File: config.mk
export PLATFORM = ihp-sg13g2
export DESIGN_NAME = uart_tx_ctrl_flat
export DESIGN_NICKNAME = d
export VERILOG_FILES = /design/src/rtl/uart_tx_ctrl_if.sv /design/src/rtl/uart_tx_ctrl.sv /design/src/flat_wrapper.sv
export SDC_FILE = /design/constraint.sdc
export NUM_CORES = 1
export LEC_CHECK = 0
export ABC_CLOCK_PERIOD_IN_PS = 3050
export BUFFER_PORTS_ARGS = -buffer_cell sg13g2_buf_2
export CAP_MARGIN = 20
export CORE_MARGIN = 24
export CORE_UTILIZATION = 60
export DETAILED_ROUTE_END_ITERATION = 12
export GPL_TIMING_DRIVEN = 0
export PLACE_DENSITY = 0.85
export SETUP_SLACK_MARGIN = 0.1
export SLEW_MARGIN = 5
export SYNTH_ARGS = -nofsm -noshare
export SYNTH_HDL_FRONTEND = slang
export SYNTH_SLANG_ARGS = --single-unit
File: constraint.sdc
create_clock -name clk -period 3.05 [get_ports clk]
set_input_delay 0.915 -clock clk [delete_from_list [all_inputs] [get_ports clk]]
set_output_delay 0.915 -clock clk [all_outputs]
set_load 0.01 [all_outputs]
File: src/rtl/uart_tx_ctrl_if.sv
// ============================================================================
// Module   : uart_tx_ctrl_if
// Purpose  : Bundles the register bus from the core and the byte handshake
//            to the UART transmitter for uart_tx_ctrl.
// Ports    : master - core / transmitter side (drives writes and tx_done)
//            slave  - uart_tx_ctrl side (drives rd_data, dvsr, tx_data,
//                     tx_start, busy)
// Revision : 1.0 - initial release
// ============================================================================
`timescale 1ns/1ps
`default_nettype none

interface uart_tx_ctrl_if #(
  parameter int DVSR_W = 11
);
  // Register bus
  logic              write_enable;
  logic [4:0]        address;
  logic [31:0]       data_in;
  logic [31:0]       rd_data;
  // Transmitter handshake
  logic [DVSR_W-1:0] dvsr;
  logic [7:0]        tx_data;
  logic              tx_start;
  logic              tx_done;
  logic              busy;

  modport master (
    output write_enable, address, data_in, tx_done,
    input  rd_data, dvsr, tx_data, tx_start, busy
  );

  modport slave (
    input  write_enable, address, data_in, tx_done,
    output rd_data, dvsr, tx_data, tx_start, busy
  );
endinterface

`default_nettype wire

File: src/rtl/uart_tx_ctrl.sv
// ============================================================================
// Module   : uart_tx_ctrl
// Purpose  : UART transmit sequencer. Decodes register writes, buffers bytes
//            in a FIFO, holds the baud divisor and hands bytes one at a time
//            to the transmitter with a one-cycle tx_start pulse, waiting for
//            tx_done before the next.
// Ports    : clk    - system clock, rising edge
//            rst_n  - asynchronous active-low reset
//            bus    - uart_tx_ctrl_if.slave (register bus + tx handshake)
//            irq    - interrupt, only when UART_TX_IRQ_EN is defined
// Options  : UART_TX_IRQ_EN - adds the irq port and the CTRL.IRQEN bit
// Revision : 1.0 - initial release
// ============================================================================
`timescale 1ns/1ps
`default_nettype none

module uart_tx_ctrl #(
  parameter int FIFO_DEPTH = 8,
  parameter int DVSR_W     = 11
) (
  input  logic           clk,
  input  logic           rst_n,
  uart_tx_ctrl_if.slave  bus
`ifdef UART_TX_IRQ_EN
  ,
  output logic           irq
`endif
);

  localparam int AW = $clog2(FIFO_DEPTH);
  localparam int CW = AW + 1;

  localparam logic [2:0] C_IDX_TXDATA = 3'd0;
  localparam logic [2:0] C_IDX_DVSR   = 3'd1;
  localparam logic [2:0] C_IDX_CTRL   = 3'd2;
  localparam logic [2:0] C_IDX_STATUS = 3'd3;

  typedef enum logic [1:0] {
    S_IDLE  = 2'd0,
    S_LOAD  = 2'd1,
    S_START = 2'd2,
    S_WAIT  = 2'd3
  } state_t;

  state_t            r_state;
  logic [7:0]        r_mem [FIFO_DEPTH];
  logic [AW-1:0]     r_wr_ptr;
  logic [AW-1:0]     r_rd_ptr;
  logic [CW-1:0]     r_count;
  logic              r_en;
  logic              r_ovf;
  logic              r_busy;
  logic              r_tx_start;
  logic [7:0]        r_tx_data;
  logic [DVSR_W-1:0] r_dvsr;

  logic [2:0]        w_idx;
  logic              w_wr_txdata;
  logic              w_wr_dvsr;
  logic              w_wr_ctrl;
  logic              w_full;
  logic              w_empty;
  logic              w_flush;
  logic              w_pop;
  logic              w_push;
  logic              w_drop;
  logic              w_can_load;
  logic              w_irqen;
  logic [31:0]       w_rd_data;
  logic              w_unused_bits;

  // --------------------------------------------------------------------------
  // Register decode
  // --------------------------------------------------------------------------
  assign w_idx       = bus.address[4:2];
  assign w_wr_txdata = bus.write_enable && (w_idx == C_IDX_TXDATA);
  assign w_wr_dvsr   = bus.write_enable && (w_idx == C_IDX_DVSR);
  assign w_wr_ctrl   = bus.write_enable && (w_idx == C_IDX_CTRL);
  assign w_flush     = w_wr_ctrl && bus.data_in[1];

  // Byte-lane bits and upper data bits are not decoded by every register.
  assign w_unused_bits = ^{bus.address[1:0], bus.data_in};

  // --------------------------------------------------------------------------
  // FIFO
  // --------------------------------------------------------------------------
  assign w_full  = (r_count == CW'(FIFO_DEPTH));
  assign w_empty = (r_count == '0);

  // The FSM only enters LOAD with a non-empty FIFO; the guard keeps the
  // pointers consistent regardless.
  assign w_pop  = (r_state == S_LOAD) && !w_empty;
  // A pop in the same cycle frees a slot, so a push into a full FIFO is
  // still accepted then.
  assign w_push = w_wr_txdata && (!w_full || w_pop);
  assign w_drop = w_wr_txdata && w_full && !w_pop;

  // A flush landing on the same edge must not send the FSM into LOAD with
  // a FIFO that is about to be emptied.
  assign w_can_load = r_en && !w_empty && !w_flush;

  always_ff @(posedge clk) begin
    if (w_push) begin
      r_mem[r_wr_ptr] <= bus.data_in[7:0];
    end
  end

  always_ff @(posedge clk or negedge rst_n) begin
    if (!rst_n) begin
      r_wr_ptr <= '0;
      r_rd_ptr <= '0;
      r_count  <= '0;
    end else if (w_flush) begin
      // A flush in LOAD still lets that cycle's pop reach tx_data; only the
      // remaining contents are discarded.
      r_wr_ptr <= '0;
      r_rd_ptr <= '0;
      r_count  <= '0;
    end else begin
      if (w_push) begin
        r_wr_ptr <= r_wr_ptr + 1'b1;
      end
      if (w_pop) begin
        r_rd_ptr <= r_rd_ptr + 1'b1;
      end
      case ({w_push, w_pop})
        2'b10:   r_count <= r_count + 1'b1;
        2'b01:   r_count <= r_count - 1'b1;
        default: r_count <= r_count;
      endcase
    end
  end

  // --------------------------------------------------------------------------
  // Control / divisor registers
  // --------------------------------------------------------------------------
  always_ff @(posedge clk or negedge rst_n) begin
    if (!rst_n) begin
      r_dvsr <= '0;
      r_en   <= 1'b0;
      r_ovf  <= 1'b0;
    end else begin
      if (w_wr_dvsr) begin
        r_dvsr <= bus.data_in[DVSR_W-1:0];
      end
      if (w_wr_ctrl) begin
        r_en <= bus.data_in[0];
      end
      if (w_wr_ctrl && bus.data_in[2]) begin
        r_ovf <= 1'b0;
      end else if (w_drop) begin
        r_ovf <= 1'b1;
      end
    end
  end

  // --------------------------------------------------------------------------
  // Sequencer. tx_start and busy are registered alongside the state so they
  // line up with START and with LOAD/START/WAIT respectively.
  // --------------------------------------------------------------------------
  always_ff @(posedge clk or negedge rst_n) begin
    if (!rst_n) begin
      r_state    <= S_IDLE;
      r_busy     <= 1'b0;
      r_tx_start <= 1'b0;
      r_tx_data  <= 8'h00;
    end else begin
      r_tx_start <= 1'b0;
      case (r_state)
        S_IDLE: begin
          if (w_can_load) begin
            r_state <= S_LOAD;
            r_busy  <= 1'b1;
          end
        end
        S_LOAD: begin
          r_tx_data  <= r_mem[r_rd_ptr];
          r_tx_start <= 1'b1;
          r_state    <= S_START;
        end
        S_START: begin
          r_state <= S_WAIT;
        end
        S_WAIT: begin
          if (bus.tx_done) begin
            if (w_can_load) begin
              r_state <= S_LOAD;
            end else begin
              r_state <= S_IDLE;
              r_busy  <= 1'b0;
            end
          end
        end
        default: begin
          r_state <= S_IDLE;
          r_busy  <= 1'b0;
        end
      endcase
    end
  end

  // --------------------------------------------------------------------------
  // Optional interrupt
  // --------------------------------------------------------------------------
`ifdef UART_TX_IRQ_EN
  logic r_irqen;
  logic r_irq;

  always_ff @(posedge clk or negedge rst_n) begin
    if (!rst_n) begin
      r_irqen <= 1'b0;
      r_irq   <= 1'b0;
    end else begin
      if (w_wr_ctrl) begin
        r_irqen <= bus.data_in[3];
      end
      r_irq <= r_irqen && w_empty && (r_state == S_IDLE);
    end
  end

  assign w_irqen = r_irqen;
  assign irq     = r_irq;
`else
  assign w_irqen = 1'b0;
`endif

  // --------------------------------------------------------------------------
  // Read mux (no side effects)
  // --------------------------------------------------------------------------
  always_comb begin
    w_rd_data = '0;
    case (w_idx)
      C_IDX_DVSR: begin
        w_rd_data = 32'(r_dvsr);
      end
      C_IDX_CTRL: begin
        w_rd_data[0] = r_en;
        w_rd_data[3] = w_irqen;
      end
      C_IDX_STATUS: begin
        w_rd_data[0]      = w_full;
        w_rd_data[1]      = w_empty;
        w_rd_data[2]      = r_busy;
        w_rd_data[3]      = r_ovf;
        w_rd_data[8 +: CW] = r_count;
      end
      default: begin
        w_rd_data = '0;
      end
    endcase
  end

  assign bus.rd_data  = w_rd_data;
  assign bus.dvsr     = r_dvsr;
  assign bus.tx_data  = r_tx_data;
  assign bus.tx_start = r_tx_start;
  assign bus.busy     = r_busy;

endmodule

`default_nettype wire

File: src/flat_wrapper.sv
// flat-port wrapper written by rule: the top's interface ports become plain ports
module uart_tx_ctrl_flat 
#(
  parameter int FIFO_DEPTH = 8,
  parameter int DVSR_W     = 11
)
  (clk, rst_n, bus_write_enable, bus_address, bus_data_in, bus_tx_done, bus_rd_data, bus_dvsr, bus_tx_data, bus_tx_start, bus_busy);
  uart_tx_ctrl_if #(.DVSR_W(DVSR_W)) bus_i ();
  input  logic clk;
  input  logic rst_n;
  input wire logic [$bits(bus_i.write_enable)-1:0] bus_write_enable;
  input wire logic [$bits(bus_i.address)-1:0] bus_address;
  input wire logic [$bits(bus_i.data_in)-1:0] bus_data_in;
  input wire logic [$bits(bus_i.tx_done)-1:0] bus_tx_done;
  output wire logic [$bits(bus_i.rd_data)-1:0] bus_rd_data;
  output wire logic [$bits(bus_i.dvsr)-1:0] bus_dvsr;
  output wire logic [$bits(bus_i.tx_data)-1:0] bus_tx_data;
  output wire logic [$bits(bus_i.tx_start)-1:0] bus_tx_start;
  output wire logic [$bits(bus_i.busy)-1:0] bus_busy;
  assign bus_i.write_enable = bus_write_enable;
  assign bus_i.address = bus_address;
  assign bus_i.data_in = bus_data_in;
  assign bus_i.tx_done = bus_tx_done;
  assign bus_rd_data = bus_i.rd_data;
  assign bus_dvsr = bus_i.dvsr;
  assign bus_tx_data = bus_i.tx_data;
  assign bus_tx_start = bus_i.tx_start;
  assign bus_busy = bus_i.busy;
  uart_tx_ctrl #(.FIFO_DEPTH(FIFO_DEPTH), .DVSR_W(DVSR_W)) u_core (.clk(clk), .rst_n(rst_n), .bus(bus_i));
endmodule
==> impl_metrics.toml, run 1 <==
[detailed_routing]
ant_nets = 0
vias_per_cell = 5.96
drc = 0
vias = 3541
wl_metal3_mm = 7.38
wirelength_mm = 17.6
wl_per_cell_um = 29.6
metal2_length_mm = 9.60
firstDrtPassIters = 4
drt_iter0_markers = 172
metal4_length_um = 572

[floorplan]
row_count = 31
ios = 94
die_x_um = 170
die-area_um2 = 28700
tapCellCount = 0
core_um2 = 14200
die_h_um = 170
start_util = 0.623

[global_routing]
grt_pass1_wl_mm = 26.9
grt_use_total = 0.0834
grt_pass1_vias = 3677
overflow = 0
antenna_found_initial = 0
grt_max_degree = 17

[sta]
drv_fanout = 1
max_slew_margin = 0.826
setup_viol = 0
min_period_ns = 2.79
fin_setup_tns_ns = 0
finalHoldViolCount = 0
layout_setup_ws_ns = 0.257
finClkSkew_ns = 0.00715
finalCritPeriodShare = 0.916
drv_slew = 0
tightest_slew_ns = 0.436
rsz0062_at_grt = "false"
fmax_mhz = 358

[placement]
detailed_place_hpwl_mm = 13.7
place_area_um2 = 10100
place_ws_ns = 0.297
placed_cells = 564
portBuffers = 42
place.gp.congestion = 0.513

[critical_path]
critPathKind = "input pin to output port"
path_cells = "buf_2 > buf_1 > buf_1 > inv_1 > buf_1 > buf_1 > nor2_1 > a21oi_1 > nor2_1 > buf_2"
critPathSlowestCell = "buf_1"
required_ns = 2.13
cp.arrival_ns = 1.88
crit_path_end_kind = "output port"
crit_top_cell = "buf_1"
max_stage_delay_ns = 0.16
crit_fanout = 8
worstSetupStartpointType = "input pin"

[synth]
seq_area_frac_synth = 0.547
syn_inst = 409
ys_seq_elements = 99
ys.flop_type = "dfrbpq_1"
yosys_warnings = 1
yosysUniqueCellTypes = 36
synth.avg_cell_area_um2 = 21.7
synth_area_um2 = 8870

[status]
status = "finished, violations left"
violations = "max-fanout violations"

[power_and_ir_drop]
leakage_nw = 294
total_power_mw = 4.14
vdd_ir_drop_max_mv = 4.15
power_density_nw_per_um2 = 393

[clock_network]
cts_tree = "done"
cts_num_sinks = 99
cts_setup_buffers = 0
h-tree-depth = 4
hold_buffers = 0
cts_buffers = 17
clk_latency_ns = 0.34
clockBufferDepth = 2
cts.clk_slew.worst_paths_ns = 0.04
ctsRootBufferMaster = "buf_4"
ctsResizeCount = 0

[job]
drv_cap = 0

[cells_and_area]
layout.cells.non_filler = 594
fin_area_um2 = 10500
drive_above_1_share = 0.136
syn_to_final_growth_pct = 18.8
diodes = 0
nets = 624

[worst_hold_path]
min_path_type = "flip-flop to flip-flop"
cell usage in the layout (no fill, tap or decap), drive strengths merged, types with 3 or more instances in the layout:
master / n
inv: 20
nor2b: 10
dfrbpq: 99
nor4: 7
nand4: 6
and2: 12
nand2b: 5
mux4: 16
nand3b: 3
tiehi: 64
o21ai: 14
nand2: 26
a221oi: 4
nor3: 5
or4: 3
mux2: 77
nand3: 8
buf: 147
a21oi: 22
tielo: 20
nor2: 14
synth_stat cells (all sizes together), types with 6 or more instances:
cell type   n  area (µm²)
buf        57         513
nor2       14         105
and2       12         109
mux2       77        1400
nor2b      10        90.7
inv         7        39.9
nor4        7        87.1
nand4       6        65.3
a21oi      22         200
nand3       8        72.6
nand2      26         192
o21ai      14         127
dfrbpq     99        4850
mux4       16         610
final timing paths:
kind | from | endpoint | slack (ns) | cells after the start
setup / recovery | bus_address[3] | bus_rd_data[1] | 0.26 | 10
hold reg to reg | u_core.bus.tx_data[2]$_DFFE_PN0P_ | u_core.bus.tx_data[2]$_DFFE_PN0P_ | 0.29 | 2
hold / removal | u_core.bus.tx_data[2]$_DFFE_PN0P_ | u_core.bus.tx_data[2]$_DFFE_PN0P_ | 0.29 | 2
max in group asynchronous | rst_n | u_core.r_wr_ptr[0]$_DFFE_PN0P_ | 1.73 | 3
setup reg to reg | u_core.r_rd_ptr[1]$_DFFE_PN0P_ | u_core.bus.tx_data[6]$_DFFE_PN0P_ | 1.15 | 7
min in group asynchronous | rst_n | u_core.bus.dvsr[2]$_DFFE_PN0P_ | 0.93 | 2
metrics by stage:
| stage | hold slack, ns | utilization |
|---|---|---|
| after detailed placement | 0.281 | 0.707 |
| after CTS | 0.291 | 0.740 |
| after floorplan | 0.278 | - |
| after global placement | 0.270 | 0.692 |
| final | 0.288 | 0.740 |
| after global routing | 0.305 | 0.740 |
cell families (layout without fill, tap and decap cells):
family / count (synthesis) / in the layout / synth area share
flops: 99 / 99 / 0.547
mux: 93 / 93 / 0.226
xor+xnor: 4 / 4 / 0.00655
compound gates: 44 / 44 / 0.0487
simple gates: 103 / 103 / 0.107
other cells: 2 / 84 / 0.00164
buf+inv: 64 / 167 / 0.0624
per-layer routing:
layer   vias up  GRT usage  share of wire
Metal5        -          0        0.00074
Metal4        2    0.00172          0.033
Metal3       96      0.125           0.42
Metal2     1649      0.217           0.55
Metal1     1794          -              -
area by class of cell:
type | instances | area (µm²)
plain buffers | 57 | 513
clock buffers | 17 | 392
clock inverters | 13 | 70.8
fillers | 620 | 3700
inverters | 7 | 39.9
multi-input cells | 244 | 3450
flip-flops and latches | 99 | 4850
tie cells | 84 | 610
repair buffers | 73 | 606
state kept, by name, summed over array words and instances (netlist names):
name and flops:
u_core.bus.busy 1, u_core.bus.dvsr 11, u_core.bus.tx_data 8, u_core.bus.tx_start 1, u_core.r_count 4, u_core.r_en 1, u_core.r_mem 64, u_core.r_ovf 1
u_core.r_rd_ptr 3, u_core.r_state 2, u_core.r_wr_ptr 3
power by group:
group | switching, mW | internal, mW | total (mW)
logic | 0.484 | 0.571 | 1.06
registers | 0.127 | 2.22 | 2.34
clock network | 0.330 | 0.409 | 0.739
worst max-delay path, delay by kind of cell:
kind,cells,cell delay (ns)
AND/OR/NAND/NOR,2,0.16
AO/OA/AOI/OAI,1,0.05
buffers and inverters,7,0.75
Note: power is estimated with default switching activity, not from simulation.
==> run 2, diff against run 1 <==
Settings changed: CTS_BUF_LIST set to sg13g2_buf_16, TNS_END_PERCENT set to 50.
==> impl_metrics.toml, run 2 (same netlist as run 1, synthesis figures left out) <==
[detailed_routing]
firstDrtPassIters = 4
vias = 3668
drt_iter0_markers = 209
vias_per_cell = 6.18
wirelength_mm = 18.0
drc = 0
wl_per_cell_um = 30.3
ant_nets = 0

[cells_and_area]
layout_common_cells = "99 x dfrbpq_1, 77 x mux2_1, 72 x buf_1"
nets = 624
syn_to_final_growth_pct = 23.0
largest_reg_flops = 64
diodes = 0
drive_above_1_share = 0.136
top_register = "u_core.r_mem"
final_common_cell = "dfrbpq_1"

[power_and_ir_drop]
power_density_nw_per_um2 = 424
leakage_nw = 287
vdd_ir_drop_max_mv = 4.59

[job]
drv_cap = 0

[status]
violations = "max-fanout violations"
status = "finished, violations left"

[clock_network]
cts_setup_buffers = 0
clockBufferDepth = 2
cts_tree = "done"
ctsResizeCount = 0
cts_num_sinks = 99
cts_buffers = 17
hold_buffers = 0
ctsRootBufferMaster = "buf_16"
h-tree-depth = 4
cts.clk_slew.worst_paths_ns = 0.03
clk_latency_ns = 0.22

[floorplan]
ios = 94
die_x_um = 170
start_util = 0.623
tapCellCount = 0
die-area_um2 = 28700
die_h_um = 170
core_um2 = 14200
row_count = 31

[critical_path]
path_cells = "buf_2 > buf_1 > buf_1 > inv_1 > buf_1 > buf_1 > nor2_1 > a21oi_1 > nor2_1 > buf_2"
startpoint = "bus_address[3]"
critPathBufInv = 7
required_ns = 2.13
crit_fanout = 8
crit_path_end_kind = "output port"
worstSetupStartpointType = "input pin"
critPathSlowestCell = "buf_1"
critPathKind = "input pin to output port"
crit_top_cell = "buf_1"
max_stage_delay_ns = 0.16
cp_top_family = "buffers and inverters"
cp.arrival_ns = 1.87
r2r_setup_slack_ns = 1.17
timing.rr.start = "u_core.r_rd_ptr[1]$_DFFE_PN0P_"

[global_routing]
grt_use_total = 0.0854
antenna_found_initial = 0
grt_pass1_wl_mm = 27.4
grt_pass1_vias = 3705
grt_max_degree = 17
overflow = 0

[sta]
finClkSkew_ns = 0.00918
drv_fanout = 1
finalCritPeriodShare = 0.915
fin_setup_tns_ns = 0
fmax_mhz = 358
max_slew_margin = 0.832
tightest_slew_ns = 0.421
setup_viol = 0
holdWs_ns = 0.284
drv_slew = 0
finalHoldViolCount = 0
rsz0062_at_grt = "false"
min_period_ns = 2.79

[worst_hold_path]
holdCritStartpoint = "u_core.bus.tx_data[2]$_DFFE_PN0P_"
min_path_type = "flip-flop to flip-flop"

[placement]
place.gp.congestion = 0.513
portBuffers = 42
detailed_place_hpwl_mm = 13.7
## run 2: changes by cell type in the layout (fill, tap and decap cells not counted)
cell | previous run | this run
buf_16 | 0 | 17
buf_4 | 6 | 5
buf_8 | 19 | 3
## run 2: area by class of cell
class,count,area [µm²]
Fill cell,561,3320
Tie cell,84,610
Multi-Input combinational cell,244,3450
Timing Repair Buffer,73,606
Clock buffer,17,771
Inverter,7,39.9
Clock inverter,13,70.8
Sequential cell,99,4850
Buffer,57,513
## run 2: layer usage
layer   wire (µm)  vias up  global-route usage  part of all wire
Metal1          -     1803                   -                 -
Metal2       9540     1707               0.227              0.53
Metal4       1050        2             0.00125             0.058
Metal3       7420      156               0.125              0.41
Metal5          2        -                   0           0.00011
## run 2: final timing paths
check,to,depth (start not counted)
setup / recovery,bus_rd_data[1],10
hold / removal,u_core.bus.tx_data[2]$_DFFE_PN0P_,2
setup reg to reg,u_core.bus.tx_data[6]$_DFFE_PN0P_,7
hold reg to reg,u_core.bus.tx_data[2]$_DFFE_PN0P_,2
max in group asynchronous,u_core.r_state[1]$_DFFE_PN0P_,3
min in group asynchronous,u_core.r_ovf$_DFFE_PN0P_,2
## run 2: per-stage QoR
stage / cells / util / worst slack (ns) / cell area, µm² / power (mW)
5_1_grt: 594 / 0.767 / 0.157 / 10900 / 4.80
2_1_floorplan: 491 / - / 0.667 / 9460 / 3.08
3_5_place_dp: 564 / 0.707 / 0.297 / 10100 / 3.41
3_3_place_gp: 533 / 0.692 / 0.423 / 9840 / 3.32
6_report: 594 / 0.767 / 0.260 / 10900 / 4.63
4_1_cts: 594 / 0.767 / 0.289 / 10900 / 4.63
## run 2: worst register-to-register path, stage by stage, from the launching register on
cell      delay [ns]
dfrbpq_1        0.17
buf_2           0.10
buf_1           0.34
buf_2           0.22
buf_1           0.36
mux4_1          0.34
a21oi_1         0.15
o21ai_1         0.09
## run 2: power by group
| group | total (mW) | internal, mW | switching, mW |
|---|---|---|---|
| sequential | 2.35 | 2.22 | 0.128 |
| combinational | 1.07 | 0.571 | 0.494 |
| clock | 1.21 | 0.817 | 0.394 |
==> run 3, diff against run 2 <==
Settings changed: ABC_AREA set to 1, BUFFER_PORTS_ARGS -buffer_cell sg13g2_buf_2 to not set, CORE_UTILIZATION 60 to 67, DONT_BUFFER_PORTS set to 1, PLACE_DENSITY 0.85 to 0.86.
==> impl_metrics.toml, run 3 <==
[status]
status = "finished, violations left"
violations = "max-fanout violations"

[synth]
synth.avg_cell_area_um2 = 16.1
synth_xor_area_frac = 0.00658
synth_comb_area_leader = "simple AND/OR/NAND/NOR gates"
synth_compound_area_frac = 0.160
synth_top_area_frac = 0.550
synthTopCellsByArea = "dfrbpq_1 55%, o21ai_1 7.9%, nand2_1 6.7%"
synthSimpleGateAreaFrac = 0.180
yosys_warnings = 1
synth_area_um2 = 8830
ys.flop_type = "dfrbpq_1"
seq_area_frac_synth = 0.550
ys_seq_elements = 99
yosysMostFrequentCell = "dfrbpq_1"
synth_top_area_cell = "dfrbpq_1"
syn_inst = 549
yosysUniqueCellTypes = 31
yosys-top-cells-count = "99 x dfrbpq_1, 81 x nand2_1, 77 x o21ai_1, 55 x inv_1, 54 x a21oi_1"
synthMuxAreaShare = 0.00822

[cells_and_area]
largest_reg_flops = 64
layout.cells.non_filler = 679
nets = 709
num-fill-cells = 482
diodes = 0
fin_area_um2 = 10400
final_common_cell = "dfrbpq_1"
syn_to_final_growth_pct = 17.8
drive_above_1_share = 0.0972
layout_common_cells = "99 x dfrbpq_1, 81 x nand2_1, 77 x o21ai_1"
top_register = "u_core.r_mem"

[sta]
fin_setup_tns_ns = 0
max_slew_margin = 0.872
drv_fanout = 1
finalCritPeriodShare = 0.812
min_period_ns = 2.48
finClkSkew_ns = 0.00349
setup_viol = 0
fmax_mhz = 404
tightest_slew_ns = 0.322
drv_slew = 0
rsz0062_at_grt = "false"
finalHoldViolCount = 0

[worst_hold_path]
holdCritStartpoint = "u_core.r_mem[7][6]$_DFFE_PP_"
min_path_type = "flip-flop to flip-flop"

[detailed_routing]
drt_iter0_markers = 376
firstDrtPassIters = 5
wirelength_mm = 18.6
ant_nets = 0
drc = 0
vias_per_cell = 6.18
wl_per_cell_um = 27.4
vias = 4194

[clock_network]
ctsResizeCount = 0
cts_tree = "done"
clk_latency_ns = 0.21
ctsRootBufferMaster = "buf_16"
cts_setup_buffers = 0
clockBufferDepth = 2
cts_buffers = 17
cts_num_sinks = 99
hold_buffers = 0
cts.clk_slew.worst_paths_ns = 0.03
h-tree-depth = 4

[floorplan]
die_x_um = 163
tapCellCount = 0
ios = 94
core_um2 = 12600
die-area_um2 = 26500
start_util = 0.702
row_count = 29
die_h_um = 163

[power_and_ir_drop]
power.share.clock = 0.239
swShare = 0.263
p_int_mw = 3.71
vdd_ir_drop_max_mv = 15.9
total_power_mw = 5.03
leakage_nw = 211
power_density_nw_per_um2 = 484
power_switching_mw = 1.32
comb_power_share = 0.224
seq_power_share = 0.536

[critical_path]
crit_path_end_kind = "output port"
worstSetupStartpointType = "input pin"
startpoint = "bus_address[2]"
critPathKind = "input pin to output port"
crit_fanout = 6
cp.arrival_ns = 1.56
timing.rr.start = "u_core.r_state[1]$_DFFE_PN0P_"
required_ns = 2.13

[placement]
place_area_um2 = 9550
placed_cells = 649
portBuffers = 0
place.gp.congestion = 0.509
detailed_place_hpwl_mm = 14.0

[global_routing]
antenna_found_initial = 0
grt_pass1_vias = 4022
grt_pass1_wl_mm = 28.5
grt_max_degree = 36
grt_use_total = 0.0964
overflow = 0

[job]
drv_cap = 0
-- run 3: cell count changes after synthesis, sizes merged, moves of 7 or more --
cell / before / now
a21oi: 22 / 61
nand2: 26 / 88
nand3: 8 / 28
mux4: 16 / 0
buf: 57 / 46
o21ai: 14 / 77
mux2: 77 / 4
nor2: 14 / 47
inv: 7 / 58
and2: 12 / 1
nor4: 7 / 0
-- run 3: power by group through the flow --
stage               Clock (mW)  Sequential [mW]  Combinational, mW
finish                    1.20             2.70               1.13
floorplan                    0             2.64              0.794
global route              1.26             2.74               1.24
CTS                       1.21             2.70               1.10
global placement             0             2.69              0.991
detailed placement           0             2.71               1.07
-- run 3: cell type report --
| class | count | area (µm²) | share of cell area |
|---|---|---|---|
| Sequential cell | 99 | 4850 | 0.467 |
| Multi-Input combinational cell | 344 | 3130 | 0.301 |
| Clock buffer | 17 | 771 | 0.0742 |
| Tie cell | 84 | 610 | 0.0587 |
| Buffer | 46 | 499 | 0.0480 |
| Inverter | 58 | 332 | 0.0319 |
| Timing Repair Buffer | 18 | 131 | 0.0126 |
| Clock inverter | 13 | 70.8 | 0.00681 |
-- run 3: final timing paths --
kind	cells after the start	to	slack, ns
max	5	bus_rd_data[3]	0.57
min reg2reg	2	u_core.r_mem[7][6]$_DFFE_PP_	0.29
max in group asynchronous	0	u_core.bus.tx_data[2]$_DFFE_PN0P_	2.21
min in group asynchronous	0	u_core.r_state[0]$_DFFE_PN0P_	0.80
min	2	u_core.r_mem[7][6]$_DFFE_PP_	0.29
max reg2reg	11	u_core.r_mem[5][5]$_DFFE_PP_	1.33
-- run 3: kinds of logic after synthesis --
kind of cell	count (synthesis)
compound gates	148
xor+xnor	4
buf+inv	104
flops	99
mux	4
other cells	2
simple gates	188
-- run 3: critical path: stages --
cell	delay, ns
nor2b_1	0.13
nand2_1	0.17
inv_1	0.15
nand2_1	0.09
o21ai_1	0.11
-- run 3: layer usage --
metal	global-route usage	wire [µm]	vias to the layer above
Metal1	-	-	2031
Metal2	0.260	9970	1945
Metal5	0	33	-
Metal4	0.00773	1330	6
Metal3	0.134	7250	212
-- run 3: per-stage QoR --
step / worst slack, ns / hold WS, ns / utilization
detailed placement: 0.592 / 0.283 / 0.759
finish: 0.574 / 0.291 / 0.826
floorplan: 0.733 / 0.267 / -
CTS: 0.577 / 0.292 / 0.826
global route: 0.468 / 0.308 / 0.826
global placement: 0.637 / 0.278 / 0.749
